<file path="config.mk">
export PLATFORM = ihp-sg13g2
export DESIGN_NAME = reg8_share_ctrl
export DESIGN_NICKNAME = d
export VERILOG_FILES = /design/src/rtl/reg8_share_ctrl.sv
export SDC_FILE = /design/constraint.sdc
export NUM_CORES = 1
export LEC_CHECK = 0
export BUFFER_PORTS_ARGS = -buffer_cell sg13g2_buf_4
export CAP_MARGIN = 20
export CORE_ASPECT_RATIO = 0.75
export CORE_MARGIN = 18
export CORE_UTILIZATION = 31
export CTS_BUF_LIST = sg13g2_buf_4 sg13g2_buf_8
export DETAILED_ROUTE_END_ITERATION = 12
export PLACE_DENSITY = 0.56
export RECOVER_POWER = 25
export SKIP_CTS_REPAIR_TIMING = 1
export SYNTH_ARGS = -nofsm -noshare
export SYNTH_HDL_FRONTEND = slang
export SYNTH_SLANG_ARGS = --single-unit
</file>
<file path="constraint.sdc">
create_clock -name clk -period 2.45 [get_ports clk]
set_input_delay 0.245 -clock clk [delete_from_list [all_inputs] [get_ports clk]]
set_output_delay 0.245 -clock clk [all_outputs]
set_load 0.01 [all_outputs]
</file>
<file path="src/rtl/reg8_share_ctrl.sv">
// reg8_share_ctrl: round-robin arbiter giving four requesters
// serialized read/write access to one shared register.
module reg8_share_ctrl #(
    parameter int WIDTH = 8,
    parameter int NREQ  = 4
) (
    input  logic                   clk,
    input  logic                   res,
    input  logic [NREQ-1:0]        req,
    input  logic [NREQ-1:0]        we,
    input  logic [NREQ*WIDTH-1:0]  wdata,
    output logic [NREQ-1:0]        gnt,
    output logic [NREQ-1:0]        done,
    output logic [WIDTH-1:0]       rdata,
    output logic                   reg_en,
    output logic [WIDTH-1:0]       reg_in,
    input  logic [WIDTH-1:0]       reg_out
);
    localparam int PW = $clog2(NREQ);

    typedef enum logic [1:0] {IDLE, GRANT, XFER, DONE} state_t;

    state_t          state_q;
    logic [PW-1:0]   ptr_q, win_q, win_d, idx;
    logic [WIDTH-1:0] wd_a [NREQ];

    for (genvar i = 0; i < NREQ; i++) begin : g_unpack
        assign wd_a[i] = wdata[i*WIDTH +: WIDTH];
    end

    // Scan downward so the lowest offset from ptr wins.
    always_comb begin
        win_d = ptr_q;
        idx   = '0;
        for (int k = NREQ - 1; k >= 0; k--) begin
            idx = PW'((int'(ptr_q) + k) % NREQ);
            if (req[idx]) win_d = idx;
        end
    end

    always_ff @(posedge clk) begin
        if (res) begin
            state_q <= IDLE;
            ptr_q   <= '0;
            win_q   <= '0;
            gnt     <= '0;
            done    <= '0;
            rdata   <= '0;
            reg_en  <= 1'b0;
            reg_in  <= '0;
        end else begin
            case (state_q)
                IDLE: begin
                    if (|req) begin
                        win_q   <= win_d;
                        gnt     <= NREQ'(1) << win_d;
                        state_q <= GRANT;
                    end
                end
                GRANT: begin
                    if (!req[win_q]) begin
                        gnt     <= '0;
                        state_q <= IDLE;
                    end else begin
                        reg_en  <= we[win_q];
                        reg_in  <= we[win_q] ? wd_a[win_q] : reg_in;
                        state_q <= XFER;
                    end
                end
                XFER: begin
                    reg_en  <= 1'b0;
                    gnt     <= '0;
                    done    <= NREQ'(1) << win_q;
                    state_q <= DONE;
                end
                DONE: begin
                    done    <= '0;
                    rdata   <= reg_out;
                    ptr_q   <= PW'((int'(win_q) + 1) % NREQ);
                    state_q <= IDLE;
                end
                default: state_q <= IDLE;
            endcase
        end
    end
endmodule

</file>
==> PnR_summary.wiki, run 1 <==
{| class="wikitable"
! Metric !! Value
|-
| Number of global-route vias before repair || 1626
|-
| Maximum number of buffers from clock root to sink || 2
|-
| Avg Vias per Cell || 4.97
|-
| Slowest cell on the critical path || sg13g2_dfrbpq_1
|-
| Total gr overflow || 0
|-
| Synth area leader || sg13g2_dfrbpq_1
|-
| Final min period || 1.31 ns
|-
| Highest cell delay on the worst timing path || 0.27 ns
|-
| Total of max-cap violations || 0
|-
| Int Power || 0.944 mW
|-
| Total inserted antenna cells || 0
|-
| Sum of internal, switching and leakage power || 1.13 mW
|-
| Clk pin slew, worst setup/hold paths || 0.04 ns
|-
| Critical path class || reg2reg
|-
| Number of inserted filler cells in the final layout || 576
|-
| Family with the most delay on the worst path || buffers and inverters
|-
| Non-filler instance count after layout || 290
|-
| Count of distinct cell types in the synthesized netlist || 29
|-
| CTS H-tree depth || 3
|-
| Worst r2r path cells || 6
|-
| Net total in the final layout || 341
|-
| Number of endpoints with negative hold slack in the final report || 0
|-
| Fraction of the cycle the final worst path needs || 53.5%
|-
| IO Count || 75
|-
| TritonCTS Sinks || 31
|-
| Top cells by area, synth || sg13g2_dfrbpq_1, sg13g2_mux4_1, sg13g2_nand2_1
|-
| Global Route Usage Sum || 5.14%
|-
| # Taps || 0
|-
| Clock tree from TritonCTS || built
|-
| Seq cells post-synth || 31
|-
| Switching power summed over all nets || 0.190 mW
|-
| HPWL after detailed placement || 5580 um
|-
| Die Width || 152 um
|-
| Most prevalent standard cell on the critical path || sg13g2_buf_1
|-
| Stages on worst setup path || 6
|-
| Top cells by instance count after synthesis || sg13g2_nand2_1, sg13g2_dfrbpq_1, sg13g2_a21oi_1, sg13g2_nand2b_1, sg13g2_nor2_1
|-
| Cell chosen for the clock root || sg13g2_buf_4
|-
| Initial DRC Count || 37
|-
| Part of the Yosys area used for sequential elements || 48.3%
|-
| Final WL || 6760 um
|-
| Maximum number of pins on one net before global-route repair || 9
|-
| Cells on Worst Hold Path || 2
|-
| Clock buffer count from CTS || 9
|-
| Synthesized instance count || 176
|-
| Worst supply voltage drop on vdd || 1700 uV
|-
| Run status || completed
|-
| Row count || 22
|-
| Critical Path Sink Type || register
|-
| Sum of negative setup slack || 0 ns
|-
| P per Cell Area || 254 nW/um2
|-
| Slew margin rel. || 84.0%
|-
| Die Outline Area || 18800 um2
|-
| Switching portion of total power || 16.8%
|-
| Area of all placed cells without fillers || 4460 um2
|-
| Slew at the pin with the worst max-slew slack || 0.402 ns
|-
| Wire length of the first global-routing pass || 10700 um
|-
| Count of final max-slew check failures || 0
|-
| Worst-skew pair later-pin latency || 0.22 ns
|-
| Fraction of layout cells with a size suffix above 1 || 24.8%
|-
| Number of instances in the placed design || 280
|-
| Portion of total power attributed to sequential cells || 63.6%
|-
| Layout-stage area growth over the synthesis result || 41.9%
|-
| I/O Buffers || 74
|-
| Share of Yosys cell area claimed by the top area cell type || 48.3%
|-
| Synthesis Warnings || 1
|-
| Placement-stage cell area || 4360 um2
|-
| Clk network pwr share || 22.3%
|-
| Total buffers and inverters traversed by the critical path || 2
|-
| Die Ht || 123 um
|-
| Combinational share of power || 14.2%
|-
| Post-route clock skew || 0.00322 ns
|-
| Leakage || 349 nW
|-
| Mapped Area || 3150 um2
|-
| Number of antenna violations at the first check in global routing || 0
|-
| Mean instance size in the synthesized netlist || 17.9 um2
|-
| Average detailed-routed wire length per instance || 23.3 um
|-
| Antenna Violating Nets Remaining || 0
|-
| Total vias in the final route || 1441
|-
| Final setup fails || 0
|-
| Prevailing post-synth register cell || sg13g2_dfrbpq_1
|-
| Unrepaired setup endpoints after global routing || no
|-
| CP Cell Sequence || buf_1 -> mux4_1 -> nand4_1 -> buf_1 -> nand2b_1 -> a21oi_1
|-
| Initial standard-cell utilization of the core || 32.7%
|-
| Timing-limited maximum frequency || 764 MHz
|-
| Count leader, synth || sg13g2_nand2_1
|-
| Max-fanout violation count || 0
|-
| CP arrival || 1.40 ns
|-
| Final Wtd Congestion || 0.544
|-
| Hold/Removal Path Class || in2reg
|-
| Data required time at the worst endpoint || 2.54 ns
|-
| Core region area || 9620 um2
|-
| Initial DRT Pass Iterations || 4
|-
| CP Launch Type || register
|-
| DRC || 0
|-
| CP max FO || 8
|}
==> path summary, 6_finish.rpt <==
kind / slack [ns] / from / endpoint
max reg2reg: 1.14 / win_q[0]$_SDFFE_PP0P_ / reg_in[0]$_SDFFE_PP0P_
max: 1.14 / win_q[0]$_SDFFE_PP0P_ / reg_in[0]$_SDFFE_PP0P_
min reg2reg: 0.29 / gnt[2]$_SDFFE_PP0P_ / gnt[2]$_SDFFE_PP0P_
min: 0.17 / res / win_q[1]$_SDFFE_PP0P_
==> stage by stage <==
stage | worst slack (ns) | hold slack [ns] | util [%]
2_1_floorplan | 1.40 | 0.287 | -
3_3_place_gp | 1.16 | 0.282 | 45.4
3_5_place_dp | 1.12 | 0.285 | 45.4
4_1_cts | 1.12 | 0.165 | 46.8
5_1_grt | 0.962 | 0.150 | 46.4
6_report | 1.14 | 0.169 | 46.4
==> power by group through the flow <==
stage	clock, mW	sequential, mW	combinational (mW)
6_report	0.253	0.721	0.161
5_1_grt	0.289	0.723	0.177
4_1_cts	0.261	0.722	0.164
3_5_place_dp	0	0.730	0.164
3_3_place_gp	0	0.729	0.163
2_1_floorplan	0	0.726	0.0952
==> state kept, by name (all words and copies together), names as in the netlist <==
name / cells
state_q: 2
reg_en: 1
reg_in: 8
win_q: 2
rdata: 8
gnt: 4
done: 4
ptr_q: 2
==> cells by family (layout without fill, tap and decap cells) <==
logic type             Yosys count  in the layout  synth area share [%]
AND/OR/NAND/NOR                 86             86                  22.6
flip-flops                      31             31                  48.3
AO/OA/AOI/OAI                   29             29                  8.82
buffers and inverters           15             99                  5.77
multiplexers                    13             13                  13.8
other                            1             31                 0.231
XOR/XNOR                         1              1                 0.461
==> cells in the final DEF (no fill, tap or decap) <==
master / synthesis / routed
sg13g2_a21oi_1: 20 / 20
sg13g2_a22oi_1: 2 / 2
sg13g2_nand2b_1: 15 / 15
sg13g2_nand2_1: 36 / 36
sg13g2_dfrbpq_1: 31 / 31
sg13g2_mux4_1: 10 / 10
sg13g2_nand4_1: 3 / 3
sg13g2_nor2b_1: 6 / 6
sg13g2_dlygate4sd2_1: 0 / 8
sg13g2_nor3_1: 2 / 2
sg13g2_and2_1: 2 / 2
sg13g2_a221oi_1: 1 / 1
sg13g2_or3_1: 1 / 1
sg13g2_buf_1: 6 / 18
sg13g2_tiehi: 1 / 31
sg13g2_inv_2: 1 / 1
sg13g2_xor2_1: 1 / 1
sg13g2_a21oi_2: 1 / 1
sg13g2_inv_1: 1 / 2
sg13g2_mux2_1: 3 / 3
sg13g2_nor2_1: 12 / 12
sg13g2_buf_4: 2 / 70
sg13g2_nand3b_1: 1 / 1
sg13g2_or4_1: 1 / 1
sg13g2_nand3_1: 6 / 6
sg13g2_or2_1: 1 / 1
sg13g2_o21ai_1: 5 / 5
==> routing by layer <==
metal   vias up  routed length (um)  track usage [%]
Metal1      840                   -                -
Metal2      597                3490             11.3
Metal3        4                3270             9.43
Metal4        0                   7                0
Metal5        -                   0                0
==> area by class of cell <==
cell class	count	area [um2]	share of cell area (%)
Tie cell	31	225	5.04
Inverter	2	12.7	0.285
Clock buffer	9	131	2.93
Sequential cell	31	1520	34.0
Clock inverter	1	5.44	0.122
Timing Repair Buffer	87	1130	25.4
Multi-Input combinational cell	129	1440	32.2
Note: power is estimated with default switching activity, not from simulation.
==> run 2, diff against run 1 <==
- clock period: 2.45 -> 1.25 ns (I/O delays scaled with it)
==> run 2 against run 1 <==
Against the previous run: clock skew grew 0.00097 ns; first-iteration DRC count increased by 32%; count of clock-buffer cells in the layout is the same; final cell count increased by 2.1%; fmax increased by 20%; critical path type unchanged.
==> PnR_summary.wiki, run 2 (synthesis results as in run 1) <==
{| class="wikitable"
! Metric !! Value
|-
| Most common cell after layout, fill and taps aside || sg13g2_buf_4
|-
| Worst r2r path cells || 6
|-
| CTS H-tree depth || 3
|-
| Total of max-cap violations || 0
|-
| Number of global-route vias before repair || 1743
|-
| Registers with the highest flip-flop counts || rdata: 8 flops, reg_in: 8 flops
|-
| CP Launch Type || register
|-
| Metal4 demand-to-capacity share in global routing || 0%
|-
| Final setup fails || 0
|-
| DRC || 0
|-
| Total vias in the final route || 1500
|-
| Total buffers and inverters traversed by the critical path || 2
|-
| Layout-stage area growth over the synthesis result || 43.3%
|-
| Sum of internal, switching and leakage power || 2.24 mW
|-
| Leakage || 343 nW
|-
| Detail Route Metal4 WL || 57 um
|-
| Initial DRC Count || 49
|-
| Row count || 22
|-
| Initial standard-cell utilization of the core || 32.7%
|-
| Clock tree from TritonCTS || built
|-
| Maximum number of buffers from clock root to sink || 2
|-
| Highest cell delay on the worst timing path || 0.26 ns
|-
| Stages on worst setup path || 6
|-
| Startpoint of the worst register-to-register path || win_q[1]$_SDFFE_PP0P_
|-
| Slew at the pin with the worst max-slew slack || 0.294 ns
|-
| Fraction of the cycle the final worst path needs || 86.9%
|-
| Antenna Violating Nets Remaining || 0
|-
| Critical path class || reg2reg
|-
| CP Cell Sequence || mux4_1 -> nand4_1 -> buf_1 -> buf_1 -> nand2_1 -> a21oi_1
|-
| Total inserted antenna cells || 0
|-
| Final min period || 1.09 ns
|-
| P per Cell Area || 498 nW/um2
|-
| Post-route worst hold slack || 0.0673 ns
|-
| Core occupancy in the finished layout || 46.9%
|-
| Cells on Worst Hold Path || 2
|-
| # Taps || 0
|-
| Hold/Removal Path Class || in2reg
|-
| Most prevalent standard cell on the critical path || sg13g2_buf_1
|-
| CP arrival || 1.18 ns
|-
| Data required time at the worst endpoint || 1.35 ns
|-
| Avg Vias per Cell || 5.07
|-
| Post-route clock skew || 0.00419 ns
|-
| HPWL after detailed placement || 5810 um
|-
| Final Wtd Congestion || 0.539
|-
| Maximum number of pins on one net before global-route repair || 9
|-
| Total gr overflow || 0
|-
| Average detailed-routed wire length per instance || 23.7 um
|-
| Metal3 usage in global routing || 9.83%
|-
| Global-route Metal2 utilization || 11.7%
|-
| Slew margin rel. || 88.3%
|-
| Layer with the highest usage || Metal2
|-
| Clk pin slew, worst setup/hold paths || 0.04 ns
|-
| Amount of wire on Metal3 after detailed routing || 3490 um
|-
| Number of endpoints with negative hold slack in the final report || 0
|-
| I/O Buffers || 74
|-
| Number of antenna violations at the first check in global routing || 0
|-
| CP max FO || 8
|-
| TritonCTS Sinks || 31
|-
| Cell chosen for the clock root || sg13g2_buf_4
|-
| Die Width || 152 um
|-
| Wire length of the first global-routing pass || 11000 um
|-
| Placement-stage cell area || 4410 um2
|-
| Die Outline Area || 18800 um2
|-
| Max-fanout violation count || 0
|-
| IO Count || 75
|-
| Hold Crit Start || res
|-
| CP Launch Point || win_q[1]$_SDFFE_PP0P_
|-
| Commonest cells after routing, fill and taps aside || sg13g2_buf_4, sg13g2_nand2_1, sg13g2_dfrbpq_1, sg13g2_tiehi, sg13g2_buf_1
|-
| WL Metal2 || 3460 um
|-
| Final WL || 7010 um
|-
| Worst-skew pair later-pin latency || 0.22 ns
|-
| Count of final max-slew check failures || 0
|-
| Net total in the final layout || 347
|-
| Timing-limited maximum frequency || 920 MHz
|-
| Critical Path Sink Type || register
|-
| Area of all placed cells without fillers || 4510 um2
|-
| Core region area || 9620 um2
|-
| Unrepaired setup endpoints after global routing || no
|-
| Slowest cell on the critical path || sg13g2_mux4_1
|-
| Fraction of layout cells with a size suffix above 1 || 24.0%
|-
| Global Route Usage Sum || 5.34%
|-
| Run status || completed
|-
| Family with the most delay on the worst path || multiplexers
|-
| Initial DRT Pass Iterations || 4
|-
| Die Ht || 123 um
|-
| Clock buffer count from CTS || 9
|-
| Sum of negative setup slack || 0 ns
|-
| Worst supply voltage drop on vdd || 7110 uV
|}
==> run 2: cell count changes in the layout (fill, tap and decap cells not counted), sizes merged <==
cell         change
buf              +5
dlygate4sd2      +1
==> run 2: path summary, 6_finish.rpt <==
path / endpoint / slack (ns)
max: reg_in[1]$_SDFFE_PP0P_ / 0.16
min: ptr_q[0]$_SDFFE_PP0P_ / 0.07
max reg2reg: reg_in[1]$_SDFFE_PP0P_ / 0.16
min reg2reg: gnt[0]$_SDFFE_PP0P_ / 0.28
==> run 2: through the flow <==
stage | setup slack, ns | std cells
6_report | 0.163 | 296
5_1_grt | 0.0318 | 296
4_1_cts | 0.144 | 296
3_5_place_dp | 0.155 | 286
3_3_place_gp | 0.187 | 286
2_1_floorplan | 0.198 | 206
==> run 2: final cells by class <==
type | count | area, um2
Clock buffer | 9 | 131
Inverter | 2 | 12.7
Multi-Input combinational cell | 129 | 1440
Fill cell | 590 | 5110
Clock inverter | 1 | 5.44
Sequential cell | 31 | 1520
Tie cell | 31 | 225
Timing Repair Buffer | 93 | 1180
==> run 2: routing by layer <==
metal / share of wire (%) / vias up
Metal2: 49 / 641
Metal4: 0.81 / 0
Metal5: 0 / -
Metal1: - / 850
Metal3: 50 / 9
==> run 2: power breakdown <==
| part | internal [mW] | switching (mW) | total, mW |
|---|---|---|---|
| logic | 0.195 | 0.126 | 0.321 |
| registers | 1.39 | 0.0182 | 1.41 |
| clock network | 0.265 | 0.246 | 0.511 |
| total | 1.85 | 0.390 | 2.24 |
==> run 3, diff against run 2 <==
- CORE_UTILIZATION: 31 -> 51
- PLACE_DENSITY: 0.56 -> 0.85
- RECOVER_POWER: 25 -> unset
==> run 3 against run 2 <==
Against the previous run: hold slack got worse by 0.023 ns; non-clock buffer count decreased by 1; clock skew about the same; core utilization increased by 31 points; total power decreased by 0.29%; largest cell class unchanged; largest power group unchanged; cell area increased by 0.81%; count of clock-buffer cells in the layout unchanged; sequential share of layout area decreased by 0.23 points; combinational power increased by 1%; register-to-register slack got worse by 0.09 ns; sequential cell count unchanged.
==> PnR_summary.wiki, run 3 (synthesis results as in run 1) <==
{| class="wikitable"
! Metric !! Value
|-
| CTS H-tree depth || 3
|-
| CP Launch Type || register
|-
| Clock tree from TritonCTS || built
|-
| Unrepaired setup endpoints after global routing || no
|-
| Slew margin rel. || 91.1%
|-
| Final min period || 1.17 ns
|-
| Initial DRT Pass Iterations || 4
|-
| IO Count || 75
|-
| HPWL after detailed placement || 5640 um
|-
| Highest cell delay on the worst timing path || 0.28 ns
|-
| Number of inserted filler cells in the final layout || 259
|-
| Net total in the final layout || 346
|-
| Critical path class || reg2reg
|-
| Int Power || 1.86 mW
|-
| CP Cell Sequence || buf_2 -> buf_1 -> mux4_1 -> nand2b_1 -> a21oi_1
|-
| Layout-stage area growth over the synthesis result || 44.4%
|-
| Number of antenna violations at the first check in global routing || 0
|-
| Antenna Violating Nets Remaining || 0
|-
| Switching portion of total power || 16.9%
|-
| Die Width || 127 um
|-
| Run status || completed
|-
| Wire length of the first global-routing pass || 10800 um
|-
| Total inserted antenna cells || 0
|-
| Count of final max-slew check failures || 0
|-
| I/O Buffers || 74
|-
| Registers with the highest flip-flop counts || rdata: 8 flops, reg_in: 8 flops
|-
| Worst supply voltage drop on vdd || 3570 uV
|-
| Hold/Removal Path Class || in2reg
|-
| Global Route Usage Sum || 7.61%
|-
| Average detailed-routed wire length per instance || 23.1 um
|-
| Final Wtd Congestion || 0.531
|-
| Die Outline Area || 13200 um2
|-
| Max-fanout violation count || 0
|-
| Row count || 17
|-
| Worst-skew pair later-pin latency || 0.22 ns
|-
| Slew at the pin with the worst max-slew slack || 0.224 ns
|-
| Initial standard-cell utilization of the core || 54.3%
|-
| Die Ht || 104 um
|-
| Combinational share of power || 14.5%
|-
| TritonCTS Sinks || 31
|-
| Cell chosen for the clock root || sg13g2_buf_4
|-
| P per Cell Area || 492 nW/um2
|-
| Total of max-cap violations || 0
|-
| Final WL || 6800 um
|-
| Final setup fails || 0
|-
| Post-route worst hold slack || 0.0446 ns
|-
| CP arrival || 1.27 ns
|-
| Clk network pwr share || 22.2%
|-
| Fraction of the cycle the final worst path needs || 94.0%
|-
| Total gr overflow || 0
|-
| Maximum number of buffers from clock root to sink || 2
|-
| Timing-limited maximum frequency || 851 MHz
|-
| Number of global-route vias before repair || 1627
|-
| Slowest cell on the critical path || sg13g2_mux4_1
|-
| Portion of total power attributed to sequential cells || 63.3%
|-
| Commonest cells after routing, fill and taps aside || sg13g2_buf_4, sg13g2_nand2_1, sg13g2_tiehi
|-
| Post-route clock skew || 0.00369 ns
|-
| Switching power summed over all nets || 0.378 mW
|-
| Core region area || 5800 um2
|-
| Data required time at the worst endpoint || 1.35 ns
|-
| Avg Vias per Cell || 5.13
|-
| Clock buffer count from CTS || 9
|-
| CP max FO || 6
|-
| Number of endpoints with negative hold slack in the final report || 0
|-
| Initial DRC Count || 77
|-
| Maximum number of pins on one net before global-route repair || 9
|-
| # Taps || 0
|-
| Clk pin slew, worst setup/hold paths || 0.04 ns
|-
| Most common cell after layout, fill and taps aside || sg13g2_buf_4
|-
| Total vias in the final route || 1512
|-
| DRC || 0
|-
| Sum of negative setup slack || 0 ns
|-
| Leakage || 113 nW
|-
| Critical Path Sink Type || register
|-
| Fraction of layout cells with a size suffix above 1 || 30.2%
|}
[run 3: cell types whose count changed in the layout (fill, tap and decap cells not counted)]
cell and delta:
sg13g2_dfrbpq_1 -1, sg13g2_dfrbpq_2 +1, sg13g2_buf_1 -9, sg13g2_buf_2 +3, sg13g2_dlygate4sd2_1 -9, sg13g2_buf_4 +14
[run 3: power groups by stage]
| stage | clock, mW | combinational, mW | sequential, mW |
|---|---|---|---|
| 2_1_floorplan | 0 | 0.186 | 1.42 |
| 3_3_place_gp | 0 | 0.317 | 1.43 |
| 3_5_place_dp | 0 | 0.321 | 1.43 |
| 4_1_cts | 0.504 | 0.323 | 1.41 |
| 5_1_grt | 0.548 | 0.351 | 1.42 |
| 6_report | 0.496 | 0.325 | 1.42 |
[run 3: final cells by class]
type                       count  area, um2  share of cell area [%]
clock buffer                   9        131                    2.88
sequential                    31       1520                    33.5
clock inverter                 1       5.44                   0.120
multi-input combinational    129       1440                    31.7
timing repair buffer          92       1210                    26.6
tie                           31        225                    4.95
inverter                       2       12.7                   0.280
[run 3: per-layer routing]
metal,track usage (%),wire length (um),share of wire [%]
Metal2,18.4,3550,52
Metal3,12.7,3200,47
Metal4,0,47,0.69
Metal5,0,0,0
[run 3: worst paths after layout]
kind	start	end	slack [ns]	cells past startpoint
max	win_q[1]$_SDFFE_PP0P_	reg_in[1]$_SDFFE_PP0P_	0.08	5
min	res	reg_in[6]$_SDFFE_PP0P_	0.04	2
max reg2reg	win_q[1]$_SDFFE_PP0P_	reg_in[1]$_SDFFE_PP0P_	0.08	5
min reg2reg	gnt[0]$_SDFFE_PP0P_	gnt[0]$_SDFFE_PP0P_	0.28	2
[run 3: worst max-delay path: cells and delay by family, from the launching register on]
kind / cells / cell delay, ns
buffers and inverters: 2 / 0.42
muxes: 1 / 0.28
DFF: 1 / 0.24
AOI/OAI and AO/OA: 1 / 0.06
and+or+nand+nor: 1 / 0.05
[run 3: metrics by stage]
step	utilization, %	cells	worst slack [ns]	area (um2)	power, mW
after floorplan	-	206	0.198	3360	1.61
after global routing	78.3	295	0.0168	4540	2.32
after global placement	75.7	283	0.0987	4390	1.74
after CTS	78.0	293	0.0401	4520	2.24
after detailed placement	75.7	283	0.0504	4390	1.75
final	78.3	295	0.0750	4540	2.24
